## src/rtl/codec_sample_receiver_pkg.sv

```systemverilog
// Shared audio constants and types for the codec sample path.
package codec_sample_receiver_pkg;

   localparam int unsigned SAMPLE_W   = 16;
   // FIFO depth shared with the recorder on the consumer side
   localparam int unsigned FIFO_DEPTH = 16;

   typedef logic [SAMPLE_W-1:0] sample_t;

endpackage

```

## src/rtl/codec_sample_receiver_if.sv

```systemverilog
// Valid/ready sample stream from the receiver to a downstream consumer.
interface codec_sample_receiver_if
   import codec_sample_receiver_pkg::*;
#(
   parameter int unsigned DATA_W = SAMPLE_W
) ();

   logic              sample_valid;
   logic              sample_ready;
   logic [DATA_W-1:0] sample_out;

   modport master (
      output sample_valid,
      output sample_out,
      input  sample_ready
   );

   modport slave (
      input  sample_valid,
      input  sample_out,
      output sample_ready
   );

endinterface

```

## src/rtl/codec_sample_receiver_sync_fifo.sv

```systemverilog
// First-word fall-through synchronous FIFO; extra pointer MSB separates full from empty.
module codec_sample_receiver_sync_fifo #(
   parameter int unsigned DATA_W = 16,
   parameter int unsigned DEPTH  = 16,
   localparam int unsigned AddrW = $clog2(DEPTH)
) (
   input  logic              clk_i,
   input  logic              rst_ni,
   input  logic              push_i,
   input  logic              pop_i,
   input  logic [DATA_W-1:0] wdata_i,
   output logic [DATA_W-1:0] rdata_o,
   output logic              full_o,
   output logic              empty_o,
   output logic [AddrW:0]    count_o
);

   logic [DATA_W-1:0] mem_q [DEPTH];
   logic [AddrW:0]    wr_ptr_q, wr_ptr_d;
   logic [AddrW:0]    rd_ptr_q, rd_ptr_d;
   logic              rd_en;

   assign count_o = wr_ptr_q - rd_ptr_q;
   assign full_o  = (count_o == (AddrW + 1)'(DEPTH));
   assign empty_o = (wr_ptr_q == rd_ptr_q);
   assign rd_en   = pop_i & ~empty_o;
   // Drive zero while empty so the head output is defined after reset
   assign rdata_o = empty_o ? '0 : mem_q[rd_ptr_q[AddrW-1:0]];

   // Pointer next-state; wrap comes for free from the fixed width
   always_comb begin
      wr_ptr_d = wr_ptr_q;
      rd_ptr_d = rd_ptr_q;
      if (push_i) wr_ptr_d = wr_ptr_q + 1'b1;
      if (rd_en)  rd_ptr_d = rd_ptr_q + 1'b1;
   end

   // Pointer registers, emptied asynchronously by reset
   always_ff @(posedge clk_i or negedge rst_ni) begin
      if (!rst_ni) begin
         wr_ptr_q <= '0;
         rd_ptr_q <= '0;
      end else begin
         wr_ptr_q <= wr_ptr_d;
         rd_ptr_q <= rd_ptr_d;
      end
   end

   // Storage array; contents are not reset
   always_ff @(posedge clk_i) begin
      if (push_i) mem_q[wr_ptr_q[AddrW-1:0]] <= wdata_i;
   end

endmodule

```

## src/rtl/codec_sample_receiver.sv

```systemverilog
// Captures a codec ADC sample per new_frame rising edge, decimates, and queues it for a consumer.
module codec_sample_receiver
   import codec_sample_receiver_pkg::*;
#(
   parameter int unsigned DATA_W = SAMPLE_W,
   parameter int unsigned DEPTH  = FIFO_DEPTH,
   parameter int unsigned ADDR_W = $clog2(DEPTH),
   parameter int unsigned DECIM  = 1
) (
   input  logic                   clk,
   input  logic                   reset_n,
   input  logic                   new_frame,
   input  logic [DATA_W-1:0]      sample_in,
   input  logic                   capture_en,
   input  logic                   clear_overflow,
   codec_sample_receiver_if.master rx,
   output logic                   new_sample_captured,
   output logic                   overflow,
   output logic [ADDR_W:0]        fill_level
);

   logic       new_frame_q;
   logic [7:0] decim_cnt_q, decim_cnt_d;
   logic       overflow_q, overflow_d;
   logic       captured_q;
   logic       frame_edge, take, push, pop, full, empty, full_eff;

   assign frame_edge = new_frame & ~new_frame_q;
   assign take       = frame_edge & capture_en & (decim_cnt_q == 8'(DECIM - 1));
   assign pop        = rx.sample_valid & rx.sample_ready;
   // A pop in the same cycle frees the slot a full FIFO needs
   assign full_eff   = full & ~pop;
   assign push       = take & ~full_eff;

   assign rx.sample_valid     = ~empty;
   assign new_sample_captured = captured_q;
   assign overflow            = overflow_q;

   // Decimation count and sticky overflow next-state
   always_comb begin
      decim_cnt_d = decim_cnt_q;
      if (frame_edge && capture_en) begin
         decim_cnt_d = take ? 8'd0 : decim_cnt_q + 8'd1;
      end
      overflow_d = overflow_q;
      if (take && full_eff)    overflow_d = 1'b1;
      else if (clear_overflow) overflow_d = 1'b0;
   end

   // Edge register resets high so a level held across reset release is not a frame
   always_ff @(posedge clk or negedge reset_n) begin
      if (!reset_n) begin
         new_frame_q <= 1'b1;
         decim_cnt_q <= '0;
         overflow_q  <= 1'b0;
         captured_q  <= 1'b0;
      end else begin
         new_frame_q <= new_frame;
         decim_cnt_q <= decim_cnt_d;
         overflow_q  <= overflow_d;
         captured_q  <= push;
      end
   end

   codec_sample_receiver_sync_fifo #(
      .DATA_W (DATA_W),
      .DEPTH  (DEPTH)
   ) u_fifo (
      .clk_i   (clk),
      .rst_ni  (reset_n),
      .push_i  (push),
      .pop_i   (pop),
      .wdata_i (sample_in),
      .rdata_o (rx.sample_out),
      .full_o  (full),
      .empty_o (empty),
      .count_o (fill_level)
   );

endmodule
```

## src/flat_wrapper.sv

```systemverilog
// flat-port wrapper written by rule: the top's interface ports become plain ports
module codec_sample_receiver_flat import codec_sample_receiver_pkg::*;
#(
   parameter int unsigned DATA_W = SAMPLE_W,
   parameter int unsigned DEPTH  = FIFO_DEPTH,
   parameter int unsigned ADDR_W = $clog2(DEPTH),
   parameter int unsigned DECIM  = 1
)
  (clk, reset_n, new_frame, sample_in, capture_en, clear_overflow, new_sample_captured, overflow, fill_level, rx_sample_valid, rx_sample_out, rx_sample_ready);
  codec_sample_receiver_if #(.DATA_W(DATA_W)) rx_i ();
  input  logic clk;
  input  logic reset_n;
  input  logic new_frame;
  input  logic [DATA_W-1:0] sample_in;
  input  logic capture_en;
  input  logic clear_overflow;
  output logic new_sample_captured;
  output logic overflow;
  output logic [ADDR_W:0] fill_level;
  output wire logic [$bits(rx_i.sample_valid)-1:0] rx_sample_valid;
  output wire logic [$bits(rx_i.sample_out)-1:0] rx_sample_out;
  input wire logic [$bits(rx_i.sample_ready)-1:0] rx_sample_ready;
  assign rx_sample_valid = rx_i.sample_valid;
  assign rx_sample_out = rx_i.sample_out;
  assign rx_i.sample_ready = rx_sample_ready;
  codec_sample_receiver #(.DATA_W(DATA_W), .DEPTH(DEPTH), .ADDR_W(ADDR_W), .DECIM(DECIM)) u_core (.clk(clk), .reset_n(reset_n), .new_frame(new_frame), .sample_in(sample_in), .capture_en(capture_en), .clear_overflow(clear_overflow), .rx(rx_i), .new_sample_captured(new_sample_captured), .overflow(overflow), .fill_level(fill_level));
endmodule
```

## config.mk

```make
export PLATFORM = ihp-sg13g2
export DESIGN_NAME = codec_sample_receiver_flat
export DESIGN_NICKNAME = d
export VERILOG_FILES = /design/src/rtl/codec_sample_receiver_pkg.sv /design/src/rtl/codec_sample_receiver_if.sv /design/src/rtl/codec_sample_receiver_sync_fifo.sv /design/src/rtl/codec_sample_receiver.sv /design/src/flat_wrapper.sv
export SDC_FILE = /design/constraint.sdc
export NUM_CORES = 1
export LEC_CHECK = 0
export ABC_AREA = 1
export BUFFER_PORTS_ARGS = -buffer_cell sg13g2_buf_2
export CAP_MARGIN = 30
export CORE_ASPECT_RATIO = 0.8
export CORE_MARGIN = 24
export CORE_UTILIZATION = 30
export DETAILED_ROUTE_END_ITERATION = 8
export HOLD_SLACK_MARGIN = 0.08
export SLEW_MARGIN = 20
export SYNTH_ARGS = -nofsm -noshare
export SYNTH_HDL_FRONTEND = slang
export SYNTH_HIERARCHICAL = 1
export SYNTH_SLANG_ARGS = --single-unit
export TNS_END_PERCENT = 30
```

## constraint.sdc

```tcl
create_clock -name clk -period 2.4 [get_ports clk]
set_input_delay 0.48 -clock clk [delete_from_list [all_inputs] [get_ports clk]]
set_output_delay 0.48 -clock clk [all_outputs]
set_load 0.01 [all_outputs]
```

==> results of run 1 <==
flip-flops by register name, summed over array words and instances (netlist names):
signal                      cells
u_core/new_frame_q              1
u_core/new_sample_captured      1
u_core/u_fifo/wr_ptr_q          5
u_core/decim_cnt_q              8
u_core/overflow                 1
u_core/u_fifo/rd_ptr_q          5
u_core/u_fifo/mem_q           256
layer usage:
metal	GRT usage	vias to the layer above	wire length, µm
Metal4	0	2	775
Metal1	-	5978	-
Metal5	0	-	7
Metal2	0.131	5156	25700
Metal3	0.117	133	27700
report_power, final:
group,switching (mW),internal (mW)
clock,1.47,3.00
combinational,2.01,1.03
sequential,0.0680,6.36
total,3.55,10.4
metrics by stage:
| stage | worst slack (ns) | cell area, µm² | util |
|---|---|---|---|
| 2_1_floorplan | 0.386 | 27100 | - |
| 3_5_place_dp | 0.169 | 27500 | 0.335 |
| 4_1_cts | 0.00288 | 29700 | 0.362 |
| 5_1_grt | 0.00233 | 29800 | 0.363 |
| 3_3_place_gp | 0.181 | 27500 | 0.335 |
| 6_report | 0.169 | 29800 | 0.363 |
cell usage after synthesis (all sizes together):
master | number | area [µm²]
tiehi | 1 | 7.26
nand3b | 11 | 140
nand2b | 92 | 835
nand4 | 1 | 10.9
inv | 61 | 401
nor2b | 42 | 381
xnor2 | 13 | 189
o21ai | 215 | 1950
a21oi | 130 | 1180
nand3 | 101 | 916
nor3 | 10 | 127
nand2 | 396 | 2970
buf | 122 | 1600
xor2 | 4 | 58.1
nor2 | 118 | 893
dfrbpq | 277 | 13600
logic make-up after synthesis:
family          Yosys count  share of synthesized area
compound gates          345                      0.124
other cells               1                   0.000288
flops                   277                      0.538
xor+xnor                 17                    0.00978
simple gates            771                      0.249
buf+inv                 183                     0.0792
how the worst min path moves through the flow:
stage | start | to | slack (ns) | cells after the start
after floorplan | u_core/decim_cnt_q[7] | u_core/decim_cnt_q[7] | 0.26 | 1
after global placement | u_core/u_fifo/mem_q[2][14] | u_core/u_fifo/mem_q[2][14] | 0.27 | 2
after detailed placement | u_core/u_fifo/mem_q[12][9] | u_core/u_fifo/mem_q[12][9] | 0.28 | 2
after CTS | new_frame | u_core/new_frame_q | 0.28 | 2
after global routing | new_frame | u_core/new_frame_q | 0.29 | 2
final | u_core/decim_cnt_q[7] | u_core/decim_cnt_q[7] | 0.28 | 1
cell type report:
class	count	area, µm²	share of cell area
multi-input combinational	1133	9660	0.324
tie	256	1860	0.0624
clock buffer	50	2250	0.0754
inverter	61	405	0.0136
sequential	277	13600	0.456
timing repair buffer	241	2050	0.0688
repair_timing:
action	in CTS	in global routing
setup endpoints to repair	12	36
cloned	0	0
setup buffers	0	2
pin swaps	0	2
gates resized for setup	11	25
worst max-delay path: stages (launching register included):
cell	delay [ns]
dfrbpq_1	0.24
inv_2	0.11
buf_4	0.16
buf_2	0.15
buf_2	0.15
buf_2	0.15
nor2_1	0.05
nand3b_1	0.11
nand3_1	0.06
a21oi_1	0.07
nor2_1	0.11
buf_2	0.12
==> metrics.txt, run 1 <==
most common cell after layout, fill and taps aside=nand2_1; Placer Congestion=0.486; critical path class=flop to output pin; commonest cells after routing, fill and taps aside=nand2_1, dfrbpq_1, tiehi, o21ai_1, buf_1; crit end category=output pin; initial drt markers=492; Root Buffer=buf_16; total number of vias=11.3k; post-route setup TNS=0 ns; last element of the critical path=rx_sample_out[8]; crit path DAT=1.75 ns; clock latency on the worst-skew pair=0.27 ns; HPWL after DPL=40.6 mm; Critical Path Source Type=flop; TritonCTS buffer count=44; final std cells w/o fill=2018; Die Wd=372 µm; CTS tree=done; site row count=67; ANT nets after route=0; power per cell area=468 nW/µm²; Via-to-Cell Ratio=5.58; Peak VDD IR=8520 µV; clock period minus worst slack=2.23 ns; Boundary Pins=46; Die ar.=114000 µm²; synth unique cells=28; sequential-to-total area share from yosys stat=0.538; Final Skew=0.00656 ns; DRC=0; r2r endpoint=u_core/u_fifo/mem_q[14][0]; Req. time, crit path=1.92 ns; worst-margin pin slew=0.375 ns; Slew headroom=0.850; htree depth=3; Yosys warnings=5; Setup violations, final=0; mean area per synthesized cell=15.8 µm²; Worst-path clk slew=0.03 ns; first-pass GRT wire length=82.7 mm; Worst Setup SP=u_core/u_fifo/rd_ptr_q[0]; hold slack=0.283 ns; DR WL/cell=26.8 µm; post-placement cell count=1966; status=finished, final reports clean; Design Power=13.9 mW; crit-path max FO=8; Max-Cap Viols=0; fmax=448 MHz; port bufs=45; clk buf depth=3; Total GRT Usage=0.0617; total gr overflow=0; vias in the first global route=11.9k; Mapped Area=25200 µm²; 1st-pass router iterations=4; core area=82100 µm²; final worst path period share=0.930; tap cell count=0; RSZ-0062 raised after global routing=no; Mapped Cells=1594; Antenna diodes=0; Fillers=5243; die height=307 µm; Hold WC Path Type=flop to flop; layout cell share with drive strength beyond 1=0.105; final hold vios=0; Synth Register Bits=277; Starting Density=0.307; Layout area overhead=18.1%; Final nets=2036; Crit Reg-Reg Startpoint=u_core/u_fifo/wr_ptr_q[2]; max-fanout violation count=0; initial antenna violation count=0; wirelength, routed=54.2 mm; clk sinks=277; max-slew violations=0; Worst R2R Path Depth=19; Hold Buf Count CTS=0; largest net degree at the start of global routing=9; Lkg Pwr=3410 nW; r2r setup slk=0.22 ns
Power figures use the tool's default switching activity.
==> run 2: changes to the inputs <==
BUFFER_PORTS_ARGS = -buffer_cell sg13g2_buf_1   (was -buffer_cell sg13g2_buf_2)
==> run 2 against run 1 <==
Net effect: die area unchanged; clock-buffer cell count unchanged; critical path depth increased by 1; non-clock buffer count up 11; via count is 2.2% higher; clock skew increased by 0.0014 ns; global-route usage up 0.059 points; critical endpoint is now rx_sample_out[15]; largest power group unchanged.
==> metrics.txt, run 2 (same netlist as run 1, synthesis figures left out) <==
commonest cells after routing, fill and taps aside=nand2_1, dfrbpq_1, tiehi, o21ai_1, buf_1; crit end category=output pin; clock period minus worst slack=2.25 ns; Final nets=2047; total gr overflow=0; Hold Buf Count CTS=0; Die ar.=114000 µm²; site row count=67; Die Wd=372 µm; r2r endpoint=u_core/u_fifo/mem_q[9][2]; TritonCTS buffer count=44; worst hold path depth=1; Peak VDD IR=22400 µV; Slew headroom=0.868; final hold vios=0; Design Power=13.9 mW; NetSw=3.59 mW; post-route setup TNS=0 ns; final worst slack=0.146 ns; Metal2 usage=0.132; max-slew violations=0; Root Buffer=buf_16; most common cell after layout, fill and taps aside=nand2_1; pre-CTS setup slack=0.131 ns; sequential fraction of design power=0.461; critical path class=flop to output pin; DRC=0; Metal3 Wirelength=28.0 mm; CP delay by family, top=buffers and inverters; Core Util, Final=0.363; fmax=444 MHz; die height=307 µm; port bufs=45; crit-path max FO=8; worst hold start=u_core/decim_cnt_q[7]; Hold WC Path Type=flop to flop; Crit Reg-Reg Startpoint=u_core/u_fifo/rd_ptr_q[0]; Setup violations, final=0; Comb pwr share=0.217; Internal=10.3 mW; Starting Density=0.307; Total GRT Usage=0.0623; Worst-path clk slew=0.02 ns; DR WL/cell=27.0 µm; tap cell count=0; cell area after layout=29800 µm²; Critical Path Source Type=flop; Final Skew=0.00799 ns; clk sinks=277; sw frac=0.258; routing usage on Metal3=0.116; crit path DAT=1.77 ns; initial drt markers=541; initial antenna violation count=0; max-fanout violation count=0; vias in the first global route=11.9k; slowest CP cell=dfrbpq_1; WP buf/inv=4; GRT busiest layer=Metal2; routing usage on Metal4=0.000705; Via-to-Cell Ratio=5.67; post-placement cell count=1969; Detail Route Metal4 WL=1.17 mm; r2r setup slk=0.20 ns; CP max stage delay=0.25 ns; core area=82100 µm²; Req. time, crit path=1.92 ns; Lkg Pwr=3410 nW; final std cells w/o fill=2029; Layout area overhead=18.0%; HPWL after DPL=41.4 mm; power per cell area=467 nW/µm²; 1st-pass router iterations=6; Hold EP=u_core/decim_cnt_q[7]; RSZ-0062 raised after global routing=no; layout cell share with drive strength beyond 1=0.0759; total number of vias=11.5k; DP Area=27400 µm²; Fillers=5250; clock network power share=0.322; wirelength, routed=54.8 mm; Placer Congestion=0.488; hold slack=0.278 ns; critical-path cell list=buf_1, buf_2, buf_1, nand3_1, nand2_1, nor2_1, nand2_1, nand2_1, nand2_1, nand2_1, nor2_1, buf_1; Antenna diodes=0; CTS tree=done; worst-margin pin slew=0.332 ns; htree depth=3; largest net degree at the start of global routing=9; Max-Cap Viols=0; Boundary Pins=46; clock latency on the worst-skew pair=0.27 ns; final worst path period share=0.939; Metal2 WL=25.5 mm; ANT nets after route=0; max reg flops=256; status=finished, final reports clean; Worst R2R Path Depth=15; most used cell along the critical path=nand2_1; first-pass GRT wire length=82.9 mm; clk buf depth=3
## run 2: changes by cell type in the layout (fill, tap and decap cells not counted)
cell	change
buf_1	+67
buf_2	-54
buf_4	-4
buf_8	+2
dfrbpq_1	+2
dfrbpq_2	-2
inv_2	+1
inv_4	-1
nand2_1	+1
nand2_2	-1
nor2_1	-1
nor2_2	+1
## run 2: cell type report
type                    count  area (µm²)  area share
inverters                  61         401      0.0135
repair buffers            252        2040      0.0684
flip-flops and latches    277       13600       0.456
multi-input cells        1133        9660       0.324
tie cells                 256        1860      0.0624
clock buffers              50        2250      0.0755
## run 2: worst max-delay path by stage
stage                         startpoint                        end  cells after the start
3_5_place_dp   u_core/u_fifo/rd_ptr_q[1]          rx_sample_out[11]                      9
6_report       u_core/u_fifo/rd_ptr_q[0]          rx_sample_out[15]                     12
5_1_grt        u_core/u_fifo/rd_ptr_q[0]           rx_sample_out[8]                     10
2_1_floorplan  u_core/u_fifo/rd_ptr_q[0]  u_core/u_fifo/mem_q[5][0]                     16
4_1_cts        u_core/u_fifo/rd_ptr_q[0]          rx_sample_out[14]                     13
3_3_place_gp   u_core/u_fifo/rd_ptr_q[1]          rx_sample_out[11]                      9
## run 2: power groups by stage
stage / Clock [mW] / Sequential (mW) / Combinational [mW]
CTS: 4.50 / 6.41 / 2.97
global route: 4.68 / 6.42 / 3.37
floorplan: 0 / 6.43 / 2.06
detailed placement: 0 / 6.46 / 2.94
global placement: 0 / 6.46 / 2.94
finish: 4.48 / 6.41 / 3.02
## run 2: metal layers
metal   share of wire  vias up
Metal5         0.0010        -
Metal4          0.021        4
Metal3           0.51      197
Metal2           0.47     5306
Metal1              -     6005
## run 2: repair_timing
item                                    CTS  global route
resized for setup                         2            18
setup buffers                             2             8
pin swaps                                 1             5
endpoints found under the setup margin   16            68
==> run 3: changes to the inputs <==
GPL_TIMING_DRIVEN = 1   (was unset)
SYNTH_HIERARCHICAL = unset   (was 1)
==> run 3 against run 2 <==
Net effect: register-to-register slack lost 0.03 ns; wire length grew 13%; die area grew 7.5%; critical endpoint is now u_core.u_fifo.mem_q[5][1]; global-route usage grew 0.31 points; critical path depth is the same; first-iteration DRC count grew 6.1%; clock power is essentially flat; fmax grew 1.1%; combinational power grew 8.9%; highest routed layer unchanged; synthesized cell count grew 9.0%.
==> metrics.txt, run 3 <==
Final nets=2143; Mapped Cells=1738; Comb pwr share=0.228; final worst path period share=0.929; max-slew violations=0; NetSw=3.82 mW; Yosys warnings=1; mean area per synthesized cell=15.8 µm²; total gr overflow=0; final hold vios=0; Metal2 WL=28.9 mm; Worst-path clk slew=0.03 ns; ANT nets after route=0; Metal3 Wirelength=31.5 mm; clock latency on the worst-skew pair=0.27 ns; crit path DAT=2.38 ns; site row count=70; DRC=0; critical path class=flop to flop; Setup violations, final=0; Crit Reg-Reg Startpoint=u_core.u_fifo.rd_ptr_q[0]; Starting Density=0.307; CTS tree=done; Peak VDD IR=31300 µV; Core Util, Final=0.345; clk sinks=277; Internal=10.6 mW; TritonCTS buffer count=44; Boundary Pins=46; Highest Signal Layer=Metal5; post-route setup TNS=0 ns; 1st-pass router iterations=5; Worst R2R Path Depth=12; DR WL/cell=29.2 µm; sw frac=0.265; commonest cells after routing, fill and taps aside=nand2_1, dfrbpq_1, tiehi, nand2_2, buf_1; Synth area leaders=dfrbpq_1, nand2_1, nand2_2; worst-margin pin slew=0.598 ns; tap cell count=0; htree depth=3; fmax=448 MHz; area leader, netlist=dfrbpq_1; clk buf depth=3; Yosys top cell area share=0.494; clock network power share=0.311; Via-to-Cell Ratio=5.60; layout cell share with drive strength beyond 1=0.156; total number of vias=11.9k; top_reg_cell synth=dfrbpq_1; most common cell after layout, fill and taps aside=nand2_1; clock period minus worst slack=2.23 ns; Hold EP=u_core.decim_cnt_q[7]; max-fanout violation count=0; Layout area overhead=12.4%; crit end category=flop; r2r setup slk=0.17 ns; sequential-to-total area share from yosys stat=0.494; Req. time, crit path=2.55 ns; Final Skew=0.00752 ns; HPWL after DPL=47.6 mm; wirelength, routed=61.9 mm; worst hold start=u_core.decim_cnt_q[7]; Synth Register Bits=277; Die ar.=123000 µm²; Root Buffer=buf_16; Critical Path Source Type=flop; max reg flops=256; first-pass GRT wire length=92.5 mm; vias in the first global route=12.4k; status=finished, final reports clean; largest net degree at the start of global routing=9; Lkg Pwr=3810 nW; worst hold path depth=1; power per cell area=468 nW/µm²; Mapped Area=27500 µm²; Die Wd=386 µm; r2r endpoint=u_core.u_fifo.mem_q[5][1]; crit-path max FO=8; Hold WC Path Type=flop to flop; Slew headroom=0.762; sequential fraction of design power=0.461; top-count cell post-synth=nand2_1; Placer Congestion=0.500; Antenna diodes=0; Total GRT Usage=0.0654; synth unique cells=33; initial antenna violation count=0; most frequent cells after synthesis=nand2_1, dfrbpq_1, nand2_2; core area=89400 µm²; port bufs=45; RSZ-0062 raised after global routing=no; Post-CTS Setup Bufs=0; Max-Cap Viols=0; die height=319 µm; Detail Route Metal4 WL=1.55 mm; initial drt markers=574; Fillers=5799
## run 3: cell types whose count changed in the layout (fill, tap and decap cells not counted), moves of 14 or more
| cell | before | now |
|---|---|---|
| a21oi_1 | 129 | 80 |
| a22oi_1 | 0 | 21 |
| o21ai_1 | 215 | 57 |
| nor2_1 | 107 | 20 |
| nand3_1 | 101 | 125 |
| nand2_1 | 369 | 552 |
| nand2_2 | 27 | 206 |
| nor2b_1 | 42 | 8 |
| nand4_1 | 1 | 15 |
## run 3: cell type report
class | count | area, µm² | share of cell area
Tie cell | 256 | 1860 | 0.0602
Inverter | 68 | 428 | 0.0139
Multi-Input combinational cell | 1242 | 10900 | 0.354
Clock buffer | 50 | 2250 | 0.0728
Timing Repair Buffer | 232 | 1820 | 0.0589
Sequential cell | 277 | 13600 | 0.440
## run 3: worst max-delay path: stages (launching register included)
cell and delay, ns:
dfrbpq_1 0.24, buf_1 0.17, nand2_2 0.10, a21oi_2 0.10, nand2_2 0.06, nand3_1 0.06, nand3_1 0.10, nand3_1 0.16
nand3_1 0.28, nor2b_1 0.32, buf_1 0.35, nand2_1 0.10, nand2_1 0.05
## run 3: repair_timing
| item | CTS | global route |
|---|---|---|
| hold buffers | 0 | 0 |
| hold endpoints to repair | 0 | 0 |
| gates resized for setup | 2 | 20 |
| endpoints found under the setup margin | 3 | 31 |
## run 3: how the worst max path moves through the flow
| stage | from | endpoint | slack (ns) |
|---|---|---|---|
| 2_1_floorplan | capture_en | u_core.u_fifo.mem_q[8][10] | 0.84 |
| 3_3_place_gp | new_frame | u_core.u_fifo.mem_q[10][10] | 0.12 |
| 3_5_place_dp | new_frame | u_core.u_fifo.mem_q[10][8] | 0.03 |
| 4_1_cts | u_core.u_fifo.rd_ptr_q[0] | rx_sample_out[6] | 0.0001 |
| 5_1_grt | u_core.u_fifo.rd_ptr_q[0] | rx_sample_out[14] | 0.0007 |
| 6_report | u_core.u_fifo.rd_ptr_q[0] | u_core.u_fifo.mem_q[5][1] | 0.17 |
## run 3: power by group through the flow
| stage | clock, mW | combinational [mW] | sequential (mW) |
|---|---|---|---|
| after global placement | 0 | 3.19 | 6.69 |
| after detailed placement | 0 | 3.21 | 6.69 |
| after floorplan | 0 | 2.07 | 6.63 |
| final | 4.49 | 3.29 | 6.65 |
| after CTS | 4.50 | 3.23 | 6.64 |
| after global routing | 4.67 | 3.65 | 6.67 |
## run 3: cells by family (layout without fill, tap and decap cells)
kind of cell,Yosys count,after routing,synth area share
AO/OA/AOI/OAI,166,166,0.0578
buffers and inverters,218,350,0.108
XOR/XNOR,17,17,0.00899
flip-flops,277,277,0.494
AND/OR/NAND/NOR,1056,1056,0.328
multiplexers,3,3,0.00198
other,1,256,0.000264
## run 3: per-stage QoR
step	hold slack, ns	total power, mW	instance area (µm²)	setup slack (ns)	instances
6_report	0.288	14.4	30900	0.170	2125
3_5_place_dp	0.280	9.90	28500	0.0315	2075
2_1_floorplan	0.254	8.69	29300	0.842	1993
5_1_grt	0.298	15.0	30900	0.000713	2125
3_3_place_gp	0.265	9.87	28500	0.122	2075
4_1_cts	0.289	14.4	30800	0.000115	2125
## run 3: routing by layer
metal | GRT usage | vias up
Metal1 | - | 6192
Metal5 | 0 | -
Metal4 | 0.000543 | 2
Metal3 | 0.124 | 243
Metal2 | 0.138 | 5466
